==> src/rtl/rsa_result_tx.sv <==
// rsa_result_tx: buffers MonExp result words and sends them over UART 8N1, MSB byte first.
// Define RSA_TX_PARITY_EN to insert an even-parity bit between the data and stop bits (8E1).
module rsa_result_tx #(
    parameter int DATA_WIDTH   = 32,
    parameter int CLKS_PER_BIT = 87,
    parameter int FIFO_DEPTH   = 4
) (
    input  logic                        clk,
    input  logic                        reset,
    input  logic [DATA_WIDTH-1:0]       word_in,
    input  logic                        word_valid,
    output logic                        word_ready,
    output logic                        o_Tx_Serial,
    output logic                        tx_active,
    output logic                        tx_done,
    output logic [$clog2(FIFO_DEPTH):0] fifo_count,
    output logic                        overflow
);
    localparam int BYTES = DATA_WIDTH / 8;
    localparam int AW    = $clog2(FIFO_DEPTH);
    localparam int CW    = CLKS_PER_BIT > 1 ? $clog2(CLKS_PER_BIT) : 1;
    localparam int BW    = $clog2(BYTES) + 1;
    localparam logic [AW:0] DEPTH_C = FIFO_DEPTH[AW:0];
`ifdef RSA_TX_PARITY_EN
    typedef enum logic [2:0] {IDLE, LOAD, START, DATA, PARITY, STOP} state_t;
`else
    typedef enum logic [2:0] {IDLE, LOAD, START, DATA, STOP} state_t;
`endif
    state_t                state, state_n;
    logic [DATA_WIDTH-1:0] mem [FIFO_DEPTH];
    logic [AW-1:0]         wr_ptr, rd_ptr;
    logic [DATA_WIDTH-1:0] shift_reg;
    logic [CW-1:0]         baud_cnt;
    logic [2:0]            bit_idx;
    logic [BW-1:0]         byte_idx;
    logic                  push, pop, baud_done, last_byte;
    logic [7:0]            cur_byte;

    assign word_ready = fifo_count < DEPTH_C;
    assign push       = word_valid && word_ready;
    assign pop        = state == LOAD;
    assign baud_done  = baud_cnt == CW'(CLKS_PER_BIT - 1);
    assign last_byte  = byte_idx == BW'(BYTES - 1);
    assign cur_byte   = shift_reg[DATA_WIDTH-1 -: 8];

    // Word storage; contents need no reset because the count gates every read
    always_ff @(posedge clk)
        if (push) mem[wr_ptr] <= word_in;

    // FIFO pointers, occupancy and sticky overflow flag
    always_ff @(posedge clk or negedge reset)
        if (!reset) begin
            wr_ptr     <= '0;
            rd_ptr     <= '0;
            fifo_count <= '0;
            overflow   <= 1'b0;
        end else begin
            if (push) wr_ptr <= wr_ptr + AW'(1);
            if (pop) rd_ptr <= rd_ptr + AW'(1);
            fifo_count <= fifo_count + {{AW{1'b0}}, push} - {{AW{1'b0}}, pop};
            if (word_valid && !word_ready) overflow <= 1'b1;
        end

    // State register
    always_ff @(posedge clk or negedge reset)
        if (!reset) state <= IDLE;
        else state <= state_n;

    // Next-state logic: bytes of a word are sent back to back, words are separated by IDLE+LOAD
    always_comb begin
        state_n = state;
        case (state)
            IDLE:    if (fifo_count != '0) state_n = LOAD;
            LOAD:    state_n = START;
            START:   if (baud_done) state_n = DATA;
`ifdef RSA_TX_PARITY_EN
            DATA:    if (baud_done && bit_idx == 3'd7) state_n = PARITY;
            PARITY:  if (baud_done) state_n = STOP;
`else
            DATA:    if (baud_done && bit_idx == 3'd7) state_n = STOP;
`endif
            STOP:    if (baud_done) state_n = last_byte ? IDLE : START;
            default: state_n = IDLE;
        endcase
    end

    // Line and activity outputs decoded from the state
    always_comb begin
        o_Tx_Serial = 1'b1;
        if (state == START) o_Tx_Serial = 1'b0;
        else if (state == DATA) o_Tx_Serial = cur_byte[bit_idx];
`ifdef RSA_TX_PARITY_EN
        else if (state == PARITY) o_Tx_Serial = ^cur_byte;
`endif
        tx_active = state != IDLE && state != LOAD;
    end

    // Baud timing, bit/byte indices, word shift register and end-of-word pulse
    always_ff @(posedge clk or negedge reset)
        if (!reset) begin
            baud_cnt  <= '0;
            bit_idx   <= '0;
            byte_idx  <= '0;
            shift_reg <= '0;
            tx_done   <= 1'b0;
        end else begin
            tx_done  <= 1'b0;
            baud_cnt <= (state == IDLE || state == LOAD || baud_done) ? '0 : baud_cnt + CW'(1);
            if (pop) begin
                shift_reg <= mem[rd_ptr];
                byte_idx  <= '0;
                bit_idx   <= '0;
            end
            if (state == DATA && baud_done) bit_idx <= bit_idx + 3'd1;
            if (state == STOP && baud_done) begin
                if (last_byte) tx_done <= 1'b1;
                else begin
                    byte_idx  <= byte_idx + BW'(1);
                    shift_reg <= shift_reg << 8;
                end
            end
        end
endmodule

==> config.mk <==
export PLATFORM = asap7
export DESIGN_NAME = rsa_result_tx
export DESIGN_NICKNAME = d
export VERILOG_FILES = /design/src/rtl/rsa_result_tx.sv
export SDC_FILE = /design/constraint.sdc
export NUM_CORES = 1
export LEC_CHECK = 0
export CORE_ASPECT_RATIO = 1.75
export CORE_MARGIN = 1.5
export CORE_UTILIZATION = 63
export CORNER = TC
export CTS_CLUSTER_SIZE = 25
export DETAILED_ROUTE_END_ITERATION = 7
export DONT_BUFFER_PORTS = 1
export PLACE_DENSITY = 0.86
export SYNTH_ARGS = -nofsm -noshare
export SYNTH_HDL_FRONTEND = slang
export SYNTH_SLANG_ARGS = --single-unit
export TNS_END_PERCENT = 50
==> constraint.sdc <==
# times in ps, capacitances in fF
create_clock -name clk -period 410 [get_ports clk]
set_clock_uncertainty 20 [all_clocks]
set_input_delay 61.5 -clock clk [delete_from_list [all_inputs] [get_ports clk]]
set_output_delay 61.5 -clock clk [all_outputs]
set_load 1 [all_outputs]
==> flow_metrics.py, run 1 <==
metrics = {
    "global_route": {
        "busiest_layer": "M3",
        "grt_pass1_wl_mm": 3.604,
        "grt_use_m2_pct": 19.63,
        "first_global_vias": 7703,
        "gr-usage-m3_pct": 21.24,
        "use_m4_pct": 1.656,
        "track_usage_pct": 9.339,
        "grt_max_degree": 130,
        "grt-ovfl-total": 0,
    },
    "setup_path": {
        "cp-start-kind": "flop",
        "critPathSlowestCell": "DFFASRHQNx1",
        "worstPathMaxFanout": 6,
        "rr_endpoint": "shift_reg[17]",
        "crit_top_cell": "OA21x2",
        "crit_chain": "INVx1 > OA211x2 > OA21x2 > OA21x2 > OR3x1",
        "r2r_start": "rd_ptr[1]",
        "crit_required_ps": 329,
        "endpoint_kind": "output port",
        "critPathLaunch": "bit_idx[1]",
        "max_stage_delay_ps": 80,
        "path_class": "reg2out",
        "reg2reg_depth": 5,
        "cp.arrival_ps": 311,
        "r2r_setup_slack_ps": 39,
    },
    "floorplanning": {
        "core-area_sq_um": 189.5,
        "die_area_sq_um": 289.9,
        "rows": 67,
        "die_y_um": 21.43,
        "die_w_um": 13.53,
        "io_pins": 43,
        "initial_core_util_pct": 64.50,
    },
    "clocking": {
        "root_buffer": "BUFx4",
        "cts_sinks": 185,
        "clkTransAtPathRegs_ps": 18,
        "cts-buffers-inserted": 17,
        "clk_path_buf_depth": 2,
        "htreeDepth": 4,
        "clk_latency_ps": 86,
        "cts_tree": "built",
        "cts_resized": 0,
    },
    "cells_and_area": {
        "regArea_sq_um": 58.93,
        "n_fill_cell": 840,
        "multi_input_area_sq_um": 53.09,
        "area_delta_synth_final_pct": 15.58,
        "largest_reg_flops": 128,
        "final_nets": 1098,
        "drive_gt1_share_pct": 28.84,
        "antenna_cells": 0,
    },
    "sta": {
        "worst_slew_pin_slew_ps": 288.0,
        "fin_tns_setup_ps": 0,
        "fmax_ghz": 2.549,
        "hold_viol": 6,
        "holdWs_ps": -4.534,
        "post-route-period-util_pct": 95.69,
        "rsz0062_at_grt": "false",
        "relSlewSlack_pct": 10.02,
        "period_needed_ps": 392.3,
        "setup_viol": 0,
        "fin_ws_ps": 17.69,
        "slew_viol_final": 0,
    },
    "placed_design": {
        "portBuffers": 0,
        "gp_congestion": 0.5312,
        "dp_hpwl_mm": 1.273,
        "pre_cts_ws_ps": 68.52,
    },
    "pwr": {
        "static-leakage-power_uw": 0.1356,
        "power_frac_clock_pct": 49.0,
        "combPwrFrac_pct": 2.7,
        "ir_drop_mv": 5.062,
        "sw_frac_of_total_pct": 20.45,
        "power.density_mw_per_mm2": 7270,
        "netSwitchingPower_uw": 210.0,
        "pwr-share-seq_pct": 48.3,
        "intPower_uw": 816.9,
    },
    "detailed_routing": {
        "post_drt_wl_per_cell_um": 1.779,
        "drc": 0,
        "via_per_inst": 6.636,
        "routed_wl_mm": 2.151,
        "firstDrtPassIters": 6,
        "drtAntennaViolNets": 0,
        "num_vias": 8023,
        "drt_iter0_markers": 232,
    },
    "yosys": {
        "netlist_top_cells_area": "DFFHQNx1, DFFASRHQNx1, AO21x1",
        "synth_ff_type": "DFFHQNx1",
        "async_reset_ff_share_pct": 30.81,
        "yosysSeqAreaShare_pct": 48.21,
        "synth_top_area_share_pct": 30.53,
        "syn-cell-area_sq_um": 122.2,
        "synth_cell_type_count": 33,
        "synth_top_area_cell": "DFFHQNx1",
        "ys_seq_elements": 185,
        "yosysWarnings": 1,
        "avgSynthCellArea_sq_um": 0.1352,
        "netlist_instances": 904,
    },
    "hold_path": {
        "hold_path_class": "in2async",
    },
    "run_status": {
        "violations": "hold timing",
        "status": "finished, violations left",
    },
    "run": {
        "drv_cap": 0,
    },
}
-- worst max-delay path: cells and delay by family (launching register included) --
family,cells,cell delay (ps)
AO/OA/AOI/OAI,3,90
buffers and inverters,1,23
flip-flops,1,80
AND/OR/NAND/NOR,1,32
-- cells by family after synthesis --
| group | Yosys count | share of synthesized area, % |
|---|---|---|
| buf+inv | 179 | 8.325 |
| other cells | 1 | 0.03578 |
| flops | 185 | 48.21 |
| compound gates | 280 | 23.76 |
| xor+xnor | 9 | 1.181 |
| fa+ha+maj | 1 | 0.1670 |
| simple gates | 249 | 18.32 |
-- Yosys cell counts, types with 6 or more instances --
master / n
AO21x1: 140
AND4x1: 6
AO221x1: 24
BUFx2: 36
OA21x2: 38
AND2x2: 8
DFFHQNx1: 128
NAND2x1: 74
BUFx3: 21
DFFASRHQNx1: 57
XNOR2x2: 6
OR3x1: 9
AND3x1: 10
NOR2x1: 131
INVx1: 118
OA211x2: 69
-- cell type report --
type                    count  share of cell area [%]
clock buffers              27                   4.190
clock inverters             5                  0.3096
inverters                 118                   3.653
multi-input cells         539                   37.57
flip-flops and latches    185                   41.71
well taps                 134                   2.766
tie cells                  57                   1.765
repair buffers            144                   8.029
-- cells in the final DEF (no fill, tap or decap), types with 2 or more instances in the layout --
cell type	instances
INVx3	3
AND3x1	10
OA211x2	69
BUFx6f	6
AND2x2	8
OR3x1	9
NAND2x1	74
OR4x1	3
OAI21x1	3
XNOR2x2	6
BUFx10	18
BUFx24	5
AND4x1	6
OA31x2	2
BUFx3	4
TIEHIx1	57
DFFHQNx1	128
NOR2x2	2
AO221x1	24
XOR2x2	3
BUFx4f	2
AOI21x1	2
OA21x2	38
INVx1	118
BUFx2	135
NOR2x1	131
OR2x2	2
DFFASRHQNx1	57
AO21x1	140
-- worst max-delay path by stage --
stage,endpoint,cells past startpoint
floorplan,fifo_count[2],8
global placement,fifo_count[2],7
detailed placement,fifo_count[2],7
CTS,o_Tx_Serial,5
global route,o_Tx_Serial,5
finish,o_Tx_Serial,5
-- timing repair --
| action | CTS | global route |
|---|---|---|
| setup endpoints to repair | 0 | 1 |
| setup buffers | 0 | 1 |
| hold buffers | 128 | 6 |
| endpoints found under the hold margin | 188 | 10 |
-- stage by stage --
stage,utilization (%),std cells,instance area (sq um),hold slack (ps),total power [uW]
global placement,65.96,1042,125.0,21.71,515.6
detailed placement,65.96,1042,125.0,21.81,515.6
global route,74.55,1209,141.3,0.1981,1043
floorplan,-,960,124.7,20.34,515.7
CTS,74.24,1202,140.7,0.007841,1029
finish,74.55,1209,141.3,-4.534,1027
-- routing by layer --
metal	share of wire (%)	vias up	wire length, um
M3	56	361	1210
M2	34	4375	740
M1	-	3243	-
M6	0	0	0
M4	6.9	44	148
M7	0	-	0
M5	2.4	0	51
-- power by group through the flow --
stage / Clock [uW] / Combinational [uW] / Sequential, uW
5_1_grt: 518 / 29.6 / 496
3_3_place_gp: 0 / 3.75 / 512
6_report: 503 / 27.9 / 496
3_5_place_dp: 0 / 3.75 / 512
4_1_cts: 506 / 26.5 / 497
2_1_floorplan: 0 / 3.76 / 512
No activity file was read; power rests on OpenSTA's default activity.
==> run 2, diff against run 1 <==
==> constraint.sdc (replaced) <==
# times in ps, capacitances in fF
create_clock -name clk -period 410 [get_ports clk]
set_clock_uncertainty 20 [all_clocks]
set_input_delay 41 -clock clk [delete_from_list [all_inputs] [get_ports clk]]
set_output_delay 41 -clock clk [all_outputs]
set_load 1 [all_outputs]
==> flow_metrics.py, run 2 (same netlist as run 1, synthesis figures left out) <==
metrics = {
    "hold_path": {
        "hold_path_class": "in2reg",
        "min-delay-start": "word_valid",
    },
    "setup_path": {
        "cp-start-kind": "flop",
        "path_class": "reg2out",
        "endpoint_kind": "output port",
        "crit_chain": "NAND2x1 > OA211x2 > OA21x2 > OA21x2 > OR3x1",
        "critPathSlowestCell": "DFFASRHQNx1",
        "critPathLaunch": "bit_idx[0]",
        "cp.arrival_ps": 321,
        "max_stage_delay_ps": 99,
        "worstPathMaxFanout": 11,
        "crit_required_ps": 349,
        "r2r_start": "state[1]",
        "crit_top_cell": "OA21x2",
    },
    "sta": {
        "fin_ws_ps": 27.51,
        "setup_viol": 0,
        "worst_slew_pin_slew_ps": 255.5,
        "holdWs_ps": 2.321,
        "relSlewSlack_pct": 20.14,
        "post-route-period-util_pct": 93.29,
        "fin_tns_setup_ps": 0,
        "period_needed_ps": 382.5,
        "fmax_ghz": 2.614,
        "hold_viol": 0,
        "rsz0062_at_grt": "false",
        "slew_viol_final": 0,
    },
    "placed_design": {
        "dp_hpwl_mm": 1.313,
        "portBuffers": 0,
        "pre_cts_ws_ps": 68.84,
        "placed_area_sq_um": 125.0,
        "gp_congestion": 0.5290,
    },
    "clocking": {
        "clkTransAtPathRegs_ps": 17,
        "htreeDepth": 4,
        "clk_latency_ps": 86,
        "cts_sinks": 185,
        "cts_tree": "built",
        "cts-buffers-inserted": 17,
        "clk_path_buf_depth": 2,
        "root_buffer": "BUFx4",
    },
    "floorplanning": {
        "rows": 67,
        "die_area_sq_um": 289.9,
        "io_pins": 43,
        "die_y_um": 21.43,
        "core-area_sq_um": 189.5,
        "die_w_um": 13.53,
        "initial_core_util_pct": 64.50,
    },
    "global_route": {
        "grt_pass1_wl_mm": 3.678,
        "grt-ovfl-total": 0,
        "grt_max_degree": 66,
        "track_usage_pct": 9.573,
        "first_global_vias": 8097,
    },
    "cells_and_area": {
        "drive_gt1_share_pct": 32.98,
        "regArea_sq_um": 58.93,
        "final_cell_mix": "BUFx2, AO21x1, NOR2x1",
        "final_nets": 1166,
        "post-route-cell-area_sq_um": 144.3,
        "layout_commonest_cell": "BUFx2",
        "n_fill_cell": 880,
        "final_core_util_pct": 76.13,
        "area_delta_synth_final_pct": 18.02,
        "largest_reg_flops": 128,
        "multi_input_area_sq_um": 53.09,
        "antenna_cells": 0,
    },
    "run_status": {
        "status": "complete, no violations",
    },
    "pwr": {
        "static-leakage-power_uw": 0.1387,
        "power.density_mw_per_mm2": 6413,
        "ir_drop_mv": 4.402,
    },
    "detailed_routing": {
        "wl_m2_um": 721,
        "firstDrtPassIters": 4,
        "wl_m4_um": 183,
        "drc": 0,
        "num_vias": 8429,
        "post_drt_wl_per_cell_um": 1.735,
        "wl_m3_mm": 1.246,
        "drtAntennaViolNets": 0,
        "drt_iter0_markers": 303,
        "via_per_inst": 6.601,
        "routed_wl_mm": 2.215,
    },
    "run": {
        "drv_cap": 0,
    },
}
==> run 2: cell types whose count changed in the layout (fill, tap and decap cells not counted) <==
cell	delta
BUFx2	+69
BUFx24	-5
BUFx3	+2
BUFx6f	-1
INVx1	+1
INVx3	+4
INVx5	-1
INVx6	-1
==> run 2: power by group <==
| group | internal [uW] | leakage, uW | switching, uW |
|---|---|---|---|
| sequential | 497 | 0.0380 | 0.00000000000000370 |
| clock | 206 | 0.00645 | 189 |
| combinational | 16.6 | 0.0943 | 16.7 |
==> run 2: layout make-up <==
| class | instances | area share, % |
|---|---|---|
| clock buffer | 24 | 2.840 |
| clock inverter | 8 | 0.3840 |
| inverter | 118 | 3.578 |
| tap | 134 | 2.708 |
| timing repair buffer | 212 | 11.12 |
| multi-input combinational | 539 | 36.80 |
| sequential | 185 | 40.85 |
| tie | 57 | 1.728 |
==> run 2: final timing paths <==
check / endpoint / slack (ps) / cells past startpoint
max: o_Tx_Serial / 28 / 5
min: mem[2][25] / 2 / 3
max reg2reg: shift_reg[20] / 62 / 5
min reg2reg: byte_idx[2] / 46 / 1
max in group asynchronous: wr_ptr[1] / 257 / 4
min in group asynchronous: wr_ptr[0] / 12 / 3
==> run 2: timing repair <==
action | 4_1_cts | 5_1_grt
hold endpoints to repair | 190 | 0
gates resized for setup | 0 | 0
setup buffers | 0 | 0
hold buffers | 200 | 0
==> run 2: per-stage QoR <==
step                instances  total power [uW]
floorplan                 960             515.7
global placement         1045             515.6
detailed placement       1045             515.6
CTS                      1277             924.7
global route             1277             941.3
finish                   1277             925.2
==> run 2: critical path, delay by kind of cell, from the launching register on <==
family,cells,cell delay (ps)
AOI/OAI and AO/OA,3,88
DFF,1,99
and+or+nand+nor,2,47
==> run 2: layer usage <==
| layer | share of wire [%] | track usage [%] |
|---|---|---|
| M5 | 2.8 | 2.587 |
| M3 | 56 | 21.99 |
| M4 | 8.3 | 2.290 |
| M2 | 33 | 19.12 |
| M6 | 0 | 0 |
| M7 | 0 | 0 |
==> run 3, diff against run 2 <==
--- a/config.mk
+++ b/config.mk
@@ -12,7 +12,9 @@
 export CTS_CLUSTER_SIZE = 25
 export DETAILED_ROUTE_END_ITERATION = 7
 export DONT_BUFFER_PORTS = 1
-export PLACE_DENSITY = 0.86
+export MAX_ROUTING_LAYER = M5
+export PLACE_DENSITY = 0.83
+export REMOVE_ABC_BUFFERS = 1
 export SYNTH_ARGS = -nofsm -noshare
 export SYNTH_HDL_FRONTEND = slang
 export SYNTH_SLANG_ARGS = --single-unit
==> flow_metrics.py, run 3 (same netlist as run 1, synthesis figures left out) <==
metrics = {
    "pwr": {
        "pwr-share-seq_pct": 51.2,
        "power.density_mw_per_mm2": 6669,
        "combPwrFrac_pct": 3.5,
        "sw_frac_of_total_pct": 21.95,
        "netSwitchingPower_uw": 212.6,
        "power_frac_clock_pct": 45.3,
        "intPower_uw": 755.7,
        "ir_drop_mv": 4.319,
        "static-leakage-power_uw": 0.1405,
    },
    "global_route": {
        "grt_max_degree": 66,
        "track_usage_pct": 12.16,
        "grt-ovfl-total": 0,
        "grt_pass1_wl_mm": 3.610,
        "first_global_vias": 7945,
    },
    "detailed_routing": {
        "drt_iter0_markers": 237,
        "post_drt_wl_per_cell_um": 1.704,
        "drtAntennaViolNets": 0,
        "routed_wl_mm": 2.179,
        "firstDrtPassIters": 4,
        "drc": 0,
        "via_per_inst": 6.454,
        "num_vias": 8255,
    },
    "sta": {
        "hold_viol": 0,
        "holdWs_ps": 8.068,
        "post-route-period-util_pct": 92.91,
        "setup_viol": 0,
        "rsz0062_at_grt": "false",
        "fmax_ghz": 2.625,
        "period_needed_ps": 380.9,
        "slew_viol_final": 0,
        "worst_slew_pin_slew_ps": 262.5,
        "relSlewSlack_pct": 17.98,
    },
    "placed_design": {
        "gp_congestion": 0.5469,
        "dp_hpwl_mm": 1.257,
        "placed_area_sq_um": 125.3,
        "portBuffers": 0,
    },
    "clocking": {
        "ctsHoldBuffers": 198,
        "cts_sinks": 185,
        "cts_tree": "built",
        "root_buffer": "BUFx4",
        "cts_setup_buffers": 0,
        "htreeDepth": 4,
        "clk_latency_ps": 86,
        "clkTransAtPathRegs_ps": 16,
        "cts-buffers-inserted": 17,
        "clk_path_buf_depth": 2,
        "cts_resized": 0,
    },
    "cells_and_area": {
        "post-route-cell-area_sq_um": 145.2,
        "layout_commonest_cell": "BUFx2",
        "final_core_util_pct": 76.63,
        "n_fill_cell": 901,
        "final_cell_mix": "BUFx2, AO21x1, NOR2x1",
        "drive_gt1_share_pct": 33.19,
        "antenna_cells": 0,
        "area_delta_synth_final_pct": 18.80,
        "largest_reg_flops": 128,
        "final_nets": 1168,
    },
    "floorplanning": {
        "die_area_sq_um": 289.9,
        "die_y_um": 21.43,
        "initial_core_util_pct": 64.50,
        "rows": 67,
        "die_w_um": 13.53,
        "core-area_sq_um": 189.5,
        "io_pins": 43,
    },
    "hold_path": {
        "hold_path_class": "in2reg",
        "min-delay-start": "word_valid",
    },
    "setup_path": {
        "crit_chain": "NAND2x1 > OA211x2 > OA21x2 > OA21x2 > OR3x1",
        "path_class": "reg2out",
        "worstPathMaxFanout": 11,
        "max_stage_delay_ps": 98,
        "crit_required_ps": 349,
        "cp.arrival_ps": 320,
        "crit_top_cell": "OA21x2",
        "r2r_start": "state[1]",
        "critPathSlowestCell": "DFFASRHQNx1",
        "critPathLaunch": "bit_idx[0]",
        "cp-start-kind": "flop",
        "path_buf_inv": 0,
        "endpoint_kind": "output port",
        "cp_top_family": "flip-flops",
    },
    "run": {
        "drv_cap": 0,
    },
    "run_status": {
        "status": "complete, no violations",
    },
}
[run 3: cell types whose count changed in the layout (fill, tap and decap cells not counted), sizes merged]
cell,delta
BUF,+2
[run 3: tightest hold or removal path: stages]
cell,delay (ps)
AND4x1,15
BUFx6f,31
AO21x1,32
[run 3: stage by stage]
stage / setup TNS (ps) / total power (uW) / setup slack [ps] / instances
3_3_place_gp: 0 / 515.6 / 54.61 / 1047
6_report: 0 / 968.4 / 29.07 / 1279
3_5_place_dp: 0 / 515.6 / 50.33 / 1047
4_1_cts: 0 / 969.7 / 26.59 / 1277
5_1_grt: 0 / 986.6 / 17.35 / 1279
2_1_floorplan: -8704 / 515.7 / -220.8 / 899
[run 3: power groups by stage]
stage               sequential [uW]  clock, uW  combinational (uW)
floorplan                       512          0                3.75
global placement                512          0                3.75
detailed placement              512          0                3.75
CTS                             497        441                32.7
global route                    495        456                35.6
finish                          496        438                33.7
[run 3: metal layers]
layer / global-route usage (%) / wire (um) / vias to the layer above
M1: - / - / 3382
M2: 19.17 / 735 / 4409
M3: 21.58 / 1228 / 412
M4: 1.835 / 164 / 52
M5: 2.216 / 50 / 0
M6: - / 0 / 0
M7: - / 0 / -
[run 3: cell type report]
cell class | instances | area (sq um) | area share [%]
inverter | 118 | 5.161 | 3.554
tap | 134 | 3.907 | 2.691
clock inverter | 8 | 0.6561 | 0.4518
clock buffer | 24 | 4.709 | 3.243
timing repair buffer | 214 | 16.27 | 11.20
multi-input combinational | 539 | 53.09 | 36.56
sequential | 185 | 58.93 | 40.58
tie | 57 | 2.493 | 1.717
[run 3: final timing paths]
check	depth (start not counted)	slack, ps	to
min	3	8	mem[2][29]
max reg2reg	7	45	fifo_count[2]
max in group asynchronous	3	292	baud_cnt[3]
min reg2reg	1	44	byte_idx[2]
max	5	29	o_Tx_Serial
min in group asynchronous	3	10	wr_ptr[1]
